===== src/rtl/mem_access_unit.sv =====
// rtl/mem_access_unit.sv - memory-side sequencer with IR/MDR ownership and core stall generation
module mem_access_unit #(
    parameter int MAX_WAIT = 255
) (
    input  logic        clk,
    input  logic        rst,
    input  logic        cpu_req,
    input  logic        cpu_we,
    input  logic        cpu_iord,
    input  logic        cpu_irwrite,
    input  logic [31:0] cpu_addr,
    input  logic [31:0] cpu_wdata,
    output logic        clk_en,
    output logic [31:0] instr,
    output logic [5:0]  opcode,
    output logic [5:0]  funct,
    output logic [31:0] mdr,
    output logic        err,
    output logic        mem_req,
    output logic        mem_we,
    output logic [31:0] mem_addr,
    output logic [31:0] mem_wdata,
    input  logic        mem_ack,
    input  logic [31:0] mem_rdata
);
    localparam int CW = $clog2(MAX_WAIT + 1);
    localparam logic [CW-1:0] CNT_LAST = CW'(MAX_WAIT - 1);
    localparam logic [CW-1:0] CNT_SAT  = CW'(MAX_WAIT);

    typedef enum logic [1:0] {S_IDLE, S_WAIT, S_DONE, S_HALT} state_t;

    state_t        state;
    logic [CW-1:0] wait_cnt;
    logic          lat_iord;
    logic          lat_irwrite;

    // Non-memory control states run at full rate; DONE releases the core for one step.
    assign clk_en = !rst && ((state == S_IDLE && !cpu_req) || state == S_DONE);
    assign opcode = instr[31:26];
    assign funct  = instr[5:0];

    always_ff @(posedge clk or posedge rst) begin
        if (rst) begin
            state       <= S_IDLE;
            wait_cnt    <= '0;
            lat_iord    <= 1'b0;
            lat_irwrite <= 1'b0;
            instr       <= '0;
            mdr         <= '0;
            err         <= 1'b0;
            mem_req     <= 1'b0;
            mem_we      <= 1'b0;
            mem_addr    <= '0;
            mem_wdata   <= '0;
        end else begin
            case (state)
                S_IDLE: begin
                    if (cpu_req) begin
                        lat_iord    <= cpu_iord;
                        lat_irwrite <= cpu_irwrite;
                        mem_req     <= 1'b1;
                        mem_we      <= cpu_we;
                        mem_addr    <= cpu_addr;
                        mem_wdata   <= cpu_wdata;
                        wait_cnt    <= '0;
                        state       <= S_WAIT;
                    end
                end
                S_WAIT: begin
                    if (mem_ack) begin
                        mem_req <= 1'b0;
                        // mem_we still holds the latched write flag; stores capture nothing
                        if (!mem_we) begin
                            if (lat_irwrite && !lat_iord) begin
                                instr <= mem_rdata;
                            end else if (lat_iord) begin
                                mdr <= mem_rdata;
                            end
                        end
                        state <= S_DONE;
                    end else if (wait_cnt == CNT_LAST) begin
                        err     <= 1'b1;
                        mem_req <= 1'b0;
                        state   <= S_HALT;
                    end else if (wait_cnt != CNT_SAT) begin
                        wait_cnt <= wait_cnt + CW'(1);
                    end
                end
                S_DONE: begin
                    state <= S_IDLE;
                end
                S_HALT: begin
                    mem_req <= 1'b0;
                    state   <= S_HALT;
                end
                default: begin
                    state <= S_IDLE;
                end
            endcase
        end
    end
endmodule


===== config.mk =====
export PLATFORM = ihp-sg13g2
export DESIGN_NAME = mem_access_unit
export DESIGN_NICKNAME = d
export VERILOG_FILES = /design/src/rtl/mem_access_unit.sv
export SDC_FILE = /design/constraint.sdc
export NUM_CORES = 1
export LEC_CHECK = 0
export BUFFER_PORTS_ARGS = -buffer_cell sg13g2_buf_2
export CAP_MARGIN = 20
export CORE_ASPECT_RATIO = 1.5
export CORE_MARGIN = 20
export CORE_UTILIZATION = 45
export CTS_CLUSTER_DIAMETER = 30
export DETAILED_ROUTE_END_ITERATION = 16
export PLACE_DENSITY = 0.73
export SKIP_CTS_REPAIR_TIMING = 1
export SLEW_MARGIN = 10
export SYNTH_ARGS = -nofsm -noshare
export SYNTH_HDL_FRONTEND = slang
export SYNTH_SLANG_ARGS = --single-unit
export TNS_END_PERCENT = 50

===== constraint.sdc =====
create_clock -name clk -period 6.8 [get_ports clk]
set_input_delay 0.68 -clock clk [delete_from_list [all_inputs] [get_ports clk]]
set_output_delay 0.68 -clock clk [all_outputs]
set_load 0.02 [all_outputs]

==> results of run 1 <==
==> final cells by class <==
type	count	area, um2
clock buffer	49	1500
clock inverter	15	81.6
fill	1045	8410
inverter	8	49.0
multi-input combinational	188	2960
sequential	143	7010
timing repair buffer	289	2540
==> per-layer routing <==
layer / wire (um) / share of wire / up-vias / global-route usage
Metal1: - / - / 2045 / -
Metal2: 12400 / 0.55 / 1785 / 0.201
Metal4: 24 / 0.0011 / 0 / 0
Metal5: 0 / 0 / - / 0
Metal3: 10100 / 0.45 / 10 / 0.126
==> power by group <==
part	internal [mW]	switching [mW]
Clock	0.703	0.293
Sequential	1.70	0.148
Combinational	0.483	0.498
Total	2.88	0.940
==> worst max-delay path: stages <==
cell and delay [ps]:
buf_2 90, inv_1 50, nor4_2 180, nand3b_1 340, buf_1 220, buf_1 210, buf_1 220, mux2_1 170
==> cells in the mapped netlist, types with 4 or more instances <==
cell	count
buf_8	6
mux2_1	134
nor2b_1	6
dfrbpq_1	143
inv_1	7
nor2_1	11
buf_4	4
nor3_1	7
o21ai_1	5
buf_2	4
buf_1	13
==> logic make-up (layout without fill, tap and decap cells) <==
group           count (synthesis)  in the layout
compound gates                 12             12
buf+inv                        38            361
flops                         143            143
mux                           134            134
simple gates                   42             42
==> worst min path at each step <==
stage | from | depth (start not counted) | end | slack, ps
after floorplan | wait_cnt[6] | 2 | wait_cnt[6] | 280
after global placement | err | 1 | err | 270
after detailed placement | err | 1 | err | 280
after CTS | err | 1 | err | 280
after global routing | err | 1 | err | 290
final | err | 1 | err | 280
==> flip-flops by register name, indices dropped and copies added (netlist names) <==
register,flops
err,1
instr,32
lat_iord,1
lat_irwrite,1
mdr,32
mem_addr,32
mem_req,1
mem_wdata,32
mem_we,1
state,2
wait_cnt,8
==> stage by stage <==
step	setup slack (ps)	hold WS, ps	std cells	cell area, um2
5_1_grt	4730	292	692	14100
6_report	4880	282	692	14100
3_5_place_dp	4490	276	628	12600
3_3_place_gp	4570	273	628	12600
2_1_floorplan	3470	277	369	10500
4_1_cts	4880	284	692	14100
==> summary.txt, run 1 <==
Synth
  • Post-synthesis compound-gate area fraction: 0.0121
  • Post-synthesis register bit count: ~140
  • Count of different cell masters after synthesis: 27
  • XOR/XNOR Fraction of Synth Area: 0
  • Ys flop type: dfrbpq_1
  • Simple-Gate Fraction of Synth Area: 0.0386
  • Syn Nets: 472
  • Avg Cell Area, Syn: between 20 and 30 um2
  • Proportion of synthesized area in mux cells: 0.232
  • Ys Warns: 1
  • Post-synth top area cell: dfrbpq_1
  • Synth top area share: 0.668
  • Mapped Cells: 369
  • Largest family of logic cells by synthesized area: multiplexers
  • Synth top area cells: dfrbpq_1, mux2_1, buf_8
  • Synth Cell Area: 0.0105 mm2
  • Register area share after synthesis: 0.668

CTS
  • Clock-pin slew on the worst setup and hold paths: 30 ps
  • H-tree levels: 5
  • CTS tree: built
  • Worst-skew pair later-pin latency: 360 ps
  • Clock sinks: 143
  • Largest buffer count on any clock path: 3
  • Clk root buf: buf_8
  • CTS buffer count: 49

Run status
  • Failing checks: fanout limit
  • Outcome: finished with violations

Critical path
  • R2R Setup Slk: 5060 ps
  • WP data required: 7040 ps
  • Crit path from: mem_ack
  • CP endpoint kind: register
  • RR Startpoint: state[1]
  • Worst-path fanout max: 8
  • R2R Path End: instr[8]
  • Arrival time worst endpoint: 2160 ps
  • Worst setup path end: instr[8]
  • CP Class: in -> reg
  • Crit start category: primary input
  • Worst R2R Path Depth: 6

Floorplanning
  • Die Y: ~230 um
  • Row cnt: 48
  • Top-Level Pins: 247
  • Starting Density: 0.465
  • Core area: about 0.023 mm2
  • N_taps: 0
  • Die outline width: 165 um
  • Die area: 0.0374 mm2

Power and ir drop
  • Leak Pwr: 656 nW
  • Power density of the placed cells: 270 mW/mm2
  • Final Total Pwr: 3.82 mW
  • Worst vdd ir: around 0.0038 V

STA
  • Setup Skew: 5.48 ps
  • Final Cycle Share: 0.282
  • Final setup viols: 0
  • Measured slew at the worst slew-check pin: about 370 ps
  • Rel. slew slack: 0.853
  • Peak Freq: about 520 MHz
  • Crit path time final: 1920 ps
  • Pins over their slew limit: 0
  • Final Hold Fails: 0
  • RSZ-0062 raised after global routing: no
  • Max-fanout violation count: 1
  • Setup TNS: 0 ps

Global route
  • Vias in the first global route: 4301
  • Total GRT Usage: 0.0801
  • Initial antenna violation count: 0
  • Grt ovf: 0
  • First-pass GRT wire length: ~33000 um
  • Largest net degree at the start of global routing: 17

Finish
  • Nets: approximately 800
  • Proportion of layout cells with a drive suffix above 1: 0.432
  • Area delta synth->final: 34.9%
  • Commonest non-fill, non-tap cells in the layout: buf_2, dfrbpq_1, mux2_1
  • Ant. Diodes: 0
  • Commonest non-fill, non-tap cell in the layout: buf_2
  • Final core utilization: 0.627

Drt
  • DR vias/cell: 5.55
  • Pre-antenna DRT Iters: 4
  • DRC: 0
  • Routed WL per cell: 32.6 um
  • Initial DRC Count: 140
  • WL final: 22500 um
  • Vias: 3840
  • Antenna-violating nets left: 0

Flow run
  • Max-cap viol count: 0

Worst hold path
  • Worst hold path type: reg -> reg

Placed design
  • IO Port Bufs: 246
  • Post-DP HPWL: 18100 um
  • Final RePlAce weighted congestion: ~0.60
No activity file was read; power rests on OpenSTA's default activity.
==> run 2: changes to the inputs <==
- clock period: 6.8 -> 2 ns (I/O delays scaled with it)
==> summary.txt, run 2 (same netlist as run 1, synthesis figures left out) <==
Run status
  • Outcome: finished with violations (unchanged)
  • Failing checks: fanout limit (unchanged)

Worst hold path
  • Worst hold path type: in -> reg (was reg -> reg)

STA
  • Crit path time final: 1420 ps
  • Rel. slew slack: 0.844 (was 0.853)
  • Setup TNS: 0 ps (unchanged)
  • Final worst-path setup slack: 577 ps (was 4880 ps)
  • Setup Skew: 8.86 ps (was 5.48 ps)
  • Final Cycle Share: 0.711
  • Pins over their slew limit: 0 (unchanged)
  • Measured slew at the worst slew-check pin: 392 ps (was 368 ps)
  • Final setup viols: 0 (unchanged)
  • Peak Freq: ~700 MHz
  • Hold slack: 22.7 ps (was 282 ps)
  • Final Hold Fails: 0 (unchanged)
  • RSZ-0062 raised after global routing: no (unchanged)
  • Max-fanout violation count: 1 (unchanged)

Drt
  • DR vias/cell: 5.52 (was 5.55)
  • Vias: 4004 (was 3840)
  • Routed WL per cell: 32.7 um (was 32.6 um)
  • Antenna-violating nets left: 0 (unchanged)
  • WL final: 23800 um (was 22500 um)
  • Initial DRC Count: 178 (was 140)
  • DRC: 0 (unchanged)
  • Pre-antenna DRT Iters: 4 (unchanged)

Finish
  • Nets: 816 (was 782)
  • Proportion of layout cells with a drive suffix above 1: 0.424 (was 0.432)
  • Commonest non-fill, non-tap cell in the layout: buf_2 (unchanged)
  • Fin cells: 726 (was 692)
  • Area delta synth->final: 39.5% (was 34.9%)
  • Commonest non-fill, non-tap cells in the layout: buf_2, dfrbpq_1, mux2_1 (unchanged)
  • Ant. Diodes: 0 (unchanged)
  • Final core utilization: 0.648 (was 0.627)

Floorplanning
  • N_taps: 0 (unchanged)
  • Die area: 0.0374 mm2 (unchanged)
  • Die Y: 227 um (unchanged)
  • Core area: 0.0226 mm2 (unchanged)
  • Die outline width: 165 um (unchanged)
  • Row cnt: 48 (unchanged)
  • Starting Density: 0.465 (unchanged)
  • Top-Level Pins: 247 (unchanged)

Power and ir drop
  • Power density of the placed cells: 896 mW/mm2 (was 270 mW/mm2)
  • Worst vdd ir: 0.0186 V (was 0.00377 V)
  • Leak Pwr: 637 nW (was 656 nW)

Critical path
  • CP Class: in -> reg (unchanged)
  • CP max stage cell: nand3b_1 (unchanged)
  • CP most frequent cell: buf_2 (was buf_1)
  • Worst-path fanout max: 8 (unchanged)
  • Arrival time worst endpoint: 1670 ps (was 2160 ps)
  • Max stage delay on crit path: 380 ps (was 340 ps)
  • CP endpoint kind: register (unchanged)
  • WP data required: 2240 ps (was 7040 ps)
  • Crit-path cells: dlygate4sd3_1, buf_2, inv_1, nor4_2, nand3b_1, buf_2, mux2_1 (was buf_2, inv_1, nor4_2, nand3b_1, buf_1, buf_1, buf_1, mux2_1)
  • Crit start category: primary input (unchanged)

Placed design
  • Final RePlAce weighted congestion: 0.596 (was 0.597)
  • Post-DP HPWL: 18300 um (was 18100 um)
  • Placed Cells: 639 (was 628)
  • IO Port Bufs: 246 (unchanged)
  • Dpl ws: 541 ps (was 4490 ps)

Global route
  • Grt Metal2 use: 0.203 (was 0.201)
  • Grt ovf: 0 (unchanged)
  • First-pass GRT wire length: 33800 um (was 32800 um)
  • Vias in the first global route: 4420 (was 4301)
  • Initial antenna violation count: 0 (unchanged)
  • Metal4 usage: 0 (unchanged)
  • Metal3 usage: 0.133 (was 0.126)
  • Most Crowded Layer GR: Metal2 (unchanged)
  • Largest net degree at the start of global routing: 17 (unchanged)
  • Total GRT Usage: 0.0823 (was 0.0801)

CTS
  • Clock-pin slew on the worst setup and hold paths: 30 ps (about the same)
  • H-tree levels: 5 (unchanged)
  • Clk root buf: buf_8 (unchanged)
  • Clock sinks: 143 (unchanged)
  • CTS tree: built (unchanged)
  • Largest buffer count on any clock path: 3 (unchanged)
  • Worst-skew pair later-pin latency: 370 ps (was 360 ps)
  • CTS buffer count: 49 (unchanged)

Flow run
  • Max-cap viol count: 0 (unchanged)
-- run 2: changes by cell type in the layout (fill, tap and decap cells not counted), sizes merged --
cell	previous run	this run
dlygate4sd3	0	23
buf	338	349
-- run 2: path summary, 6_finish.rpt --
path / slack [ps] / depth (start not counted) / startpoint / end
setup / recovery: 580 / 7 / mem_ack / instr[9]
hold / removal: 20 / 2 / cpu_wdata[6] / mem_wdata[6]
setup reg to reg: 610 / 5 / state[1] / mem_addr[10]
hold reg to reg: 290 / 1 / err / err
max in group asynchronous: 1220 / 5 / rst / mdr[17]
min in group asynchronous: 230 / 3 / rst / mem_wdata[20]
-- run 2: area by class of cell --
type,count,area [um2]
clock buffer,49,1500
clock inverter,15,81.6
timing repair buffer,323,3020
inverter,8,50.8
multi-input combinational,188,2960
fill,1014,7930
sequential,143,7010
-- run 2: layer usage --
layer | wire [um] | up-vias
Metal4 | 110 | 0
Metal1 | - | 2106
Metal3 | 10700 | 26
Metal2 | 13000 | 1872
Metal5 | 0 | -
-- run 2: where the power goes --
group,switching [mW],internal [mW]
combinational,1.73,1.68
sequential,0.521,5.76
clock,1.02,2.39
total,3.27,9.84
-- run 2: worst max-delay path: cells and delay by family --
kind                   cells  cell delay, ps
buffers and inverters      4             760
muxes                      1             170
and+or+nand+nor            2             540
-- run 2: per-stage QoR --
stage,area [um2],total power [mW]
floorplan,10500,8.28
global placement,12700,9.63
detailed placement,12700,9.72
CTS,14200,13.2
global route,14600,13.6
finish,14600,13.1
==> run 3: changes to the inputs <==
- clock period: 2 -> 1.4 ns (I/O delays scaled with it)
==> summary.txt, run 3 (same netlist as run 1, synthesis figures left out) <==
STA
  • Peak Freq: 799 MHz
  • Crit path time final: 1250 ps
  • Setup TNS: 0 ps (unchanged)
  • Measured slew at the worst slew-check pin: 344 ps (was 392 ps)
  • RSZ-0062 raised after global routing: no (unchanged)
  • Max-fanout violation count: 1 (unchanged)
  • Final setup viols: 0 (unchanged)
  • Final Hold Fails: 0 (unchanged)
  • Rel. slew slack: 0.863 (was 0.844)
  • Pins over their slew limit: 0 (unchanged)
  • Final Cycle Share: 0.894
  • Setup Skew: 5.49 ps (was 8.86 ps)

CTS
  • Clk root buf: buf_8 (unchanged)
  • Clock-pin slew on the worst setup and hold paths: 20 ps (was 30 ps)
  • CTS buffer count: 49 (unchanged)
  • Clock sinks: 143 (unchanged)
  • CTS tree: built (unchanged)
  • Worst-skew pair later-pin latency: 360 ps (was 370 ps)
  • Largest buffer count on any clock path: 3 (unchanged)
  • H-tree levels: 5 (unchanged)

Global route
  • First-pass GRT wire length: 33600 um (was 33800 um)
  • Initial antenna violation count: 0 (unchanged)
  • Grt ovf: 0 (unchanged)
  • Largest net degree at the start of global routing: 17 (unchanged)
  • Vias in the first global route: 4452 (was 4420)
  • Total GRT Usage: 0.0822 (was 0.0823)

Flow run
  • Max-cap viol count: 0 (unchanged)

Placed design
  • Final RePlAce weighted congestion: 0.578 (was 0.596)
  • IO Port Bufs: 246 (unchanged)
  • Post-DP HPWL: 18500 um (was 18300 um)
  • Placed Cells: 642 (was 639)

Drt
  • WL final: 25100 um (was 23800 um)
  • Pre-antenna DRT Iters: 4 (unchanged)
  • Routed WL per cell: 31.1 um (was 32.7 um)
  • Initial DRC Count: 179 (was 178)
  • DRC: 0 (unchanged)
  • DR vias/cell: 5.37 (was 5.52)
  • Vias: 4333 (was 4004)
  • Antenna-violating nets left: 0 (unchanged)

Power and ir drop
  • Power density of the placed cells: 1190 mW/mm2 (was 896 mW/mm2)
  • Final Total Pwr: 18.9 mW (was 13.1 mW)
  • Leak Pwr: 591 nW (was 637 nW)
  • Worst vdd ir: 0.0192 V (was 0.0186 V)

Finish
  • Final core utilization: 0.707 (was 0.648)
  • Proportion of layout cells with a drive suffix above 1: 0.378 (was 0.424)
  • Area delta synth->final: 52.1% (was 39.5%)
  • Ant. Diodes: 0 (unchanged)
  • Commonest non-fill, non-tap cells in the layout: buf_2, dfrbpq_1, mux2_1 (unchanged)
  • Storage cell area: 0.00701 mm2 (unchanged)
  • Commonest non-fill, non-tap cell in the layout: buf_2 (unchanged)
  • Multi-input logic area: 0.00296 mm2 (unchanged)
  • Fin cells: 807 (was 726)
  • Nets: 897 (was 816)
  • Fill cells: 880 (was 1014)

Critical path
  • Crit start category: register (was primary input)
  • Worst-path fanout max: 8 (unchanged)
  • Arrival time worst endpoint: 1490 ps (was 1670 ps)
  • CP Class: reg -> reg (was in -> reg)
  • WP data required: 1640 ps (was 2240 ps)
  • CP endpoint kind: register (unchanged)

Floorplanning
  • Die Y: 227 um (unchanged)
  • Row cnt: 48 (unchanged)
  • Starting Density: 0.465 (unchanged)
  • Top-Level Pins: 247 (unchanged)
  • Die area: 0.0374 mm2 (unchanged)
  • N_taps: 0 (unchanged)
  • Core area: 0.0226 mm2 (unchanged)
  • Die outline width: 165 um (unchanged)

Run status
  • Outcome: finished with violations (unchanged)
  • Failing checks: fanout limit (unchanged)

Worst hold path
  • Worst hold path type: in -> reg (unchanged)
-- run 3: cell types whose count changed in the layout (fill, tap and decap cells not counted) --
cell,before,now
buf_1,46,52
buf_2,253,248
buf_8,33,35
dlygate4sd3_1,23,101
inv_2,1,0
inv_4,1,2
-- run 3: metrics by stage --
step                area [um2]  setup slack [ps]  hold slack [ps]
floorplan                10500               388              212
global placement         12700               172              276
detailed placement       12700               137              282
CTS                      14300               127            -49.2
global route             15900              66.2             51.9
finish                   15900               148             72.0
-- run 3: final timing paths --
check | start | slack [ps] | to | depth (start not counted)
setup / recovery | state[0] | 150 | instr[1] | 6
hold / removal | cpu_req | 70 | wait_cnt[0] | 4
max in group asynchronous | rst | 470 | instr[19] | 5
setup reg to reg | state[0] | 150 | instr[1] | 6
hold reg to reg | err | 290 | err | 1
min in group asynchronous | rst | 410 | mem_wdata[1] | 3
-- run 3: power breakdown --
part,switching (mW),internal [mW],total [mW]
logic,2.53,2.54,5.06
clock network,1.45,3.41,4.86
registers,0.749,8.24,8.99
total,4.72,14.2,18.9
-- run 3: final cells by class --
cell class              count  area share
repair buffers            404       0.272
flip-flops and latches    143       0.439
clock buffers              49      0.0943
inverters                   8     0.00341
multi-input cells         188       0.186
clock inverters            15     0.00512
-- run 3: worst max-delay path: stages, from the launching register on --
cell and delay [ps]:
dfrbpq_1 260, inv_4 60, nor4_2 200, nand3b_1 120, buf_4 120, buf_1 200, mux2_1 180
-- run 3: routing by layer --
layer	vias up	GRT usage	wire length, um
Metal4	0	0	433
Metal3	52	0.129	10600
Metal1	2268	-	-
Metal2	2013	0.208	14100
Metal5	-	0	0
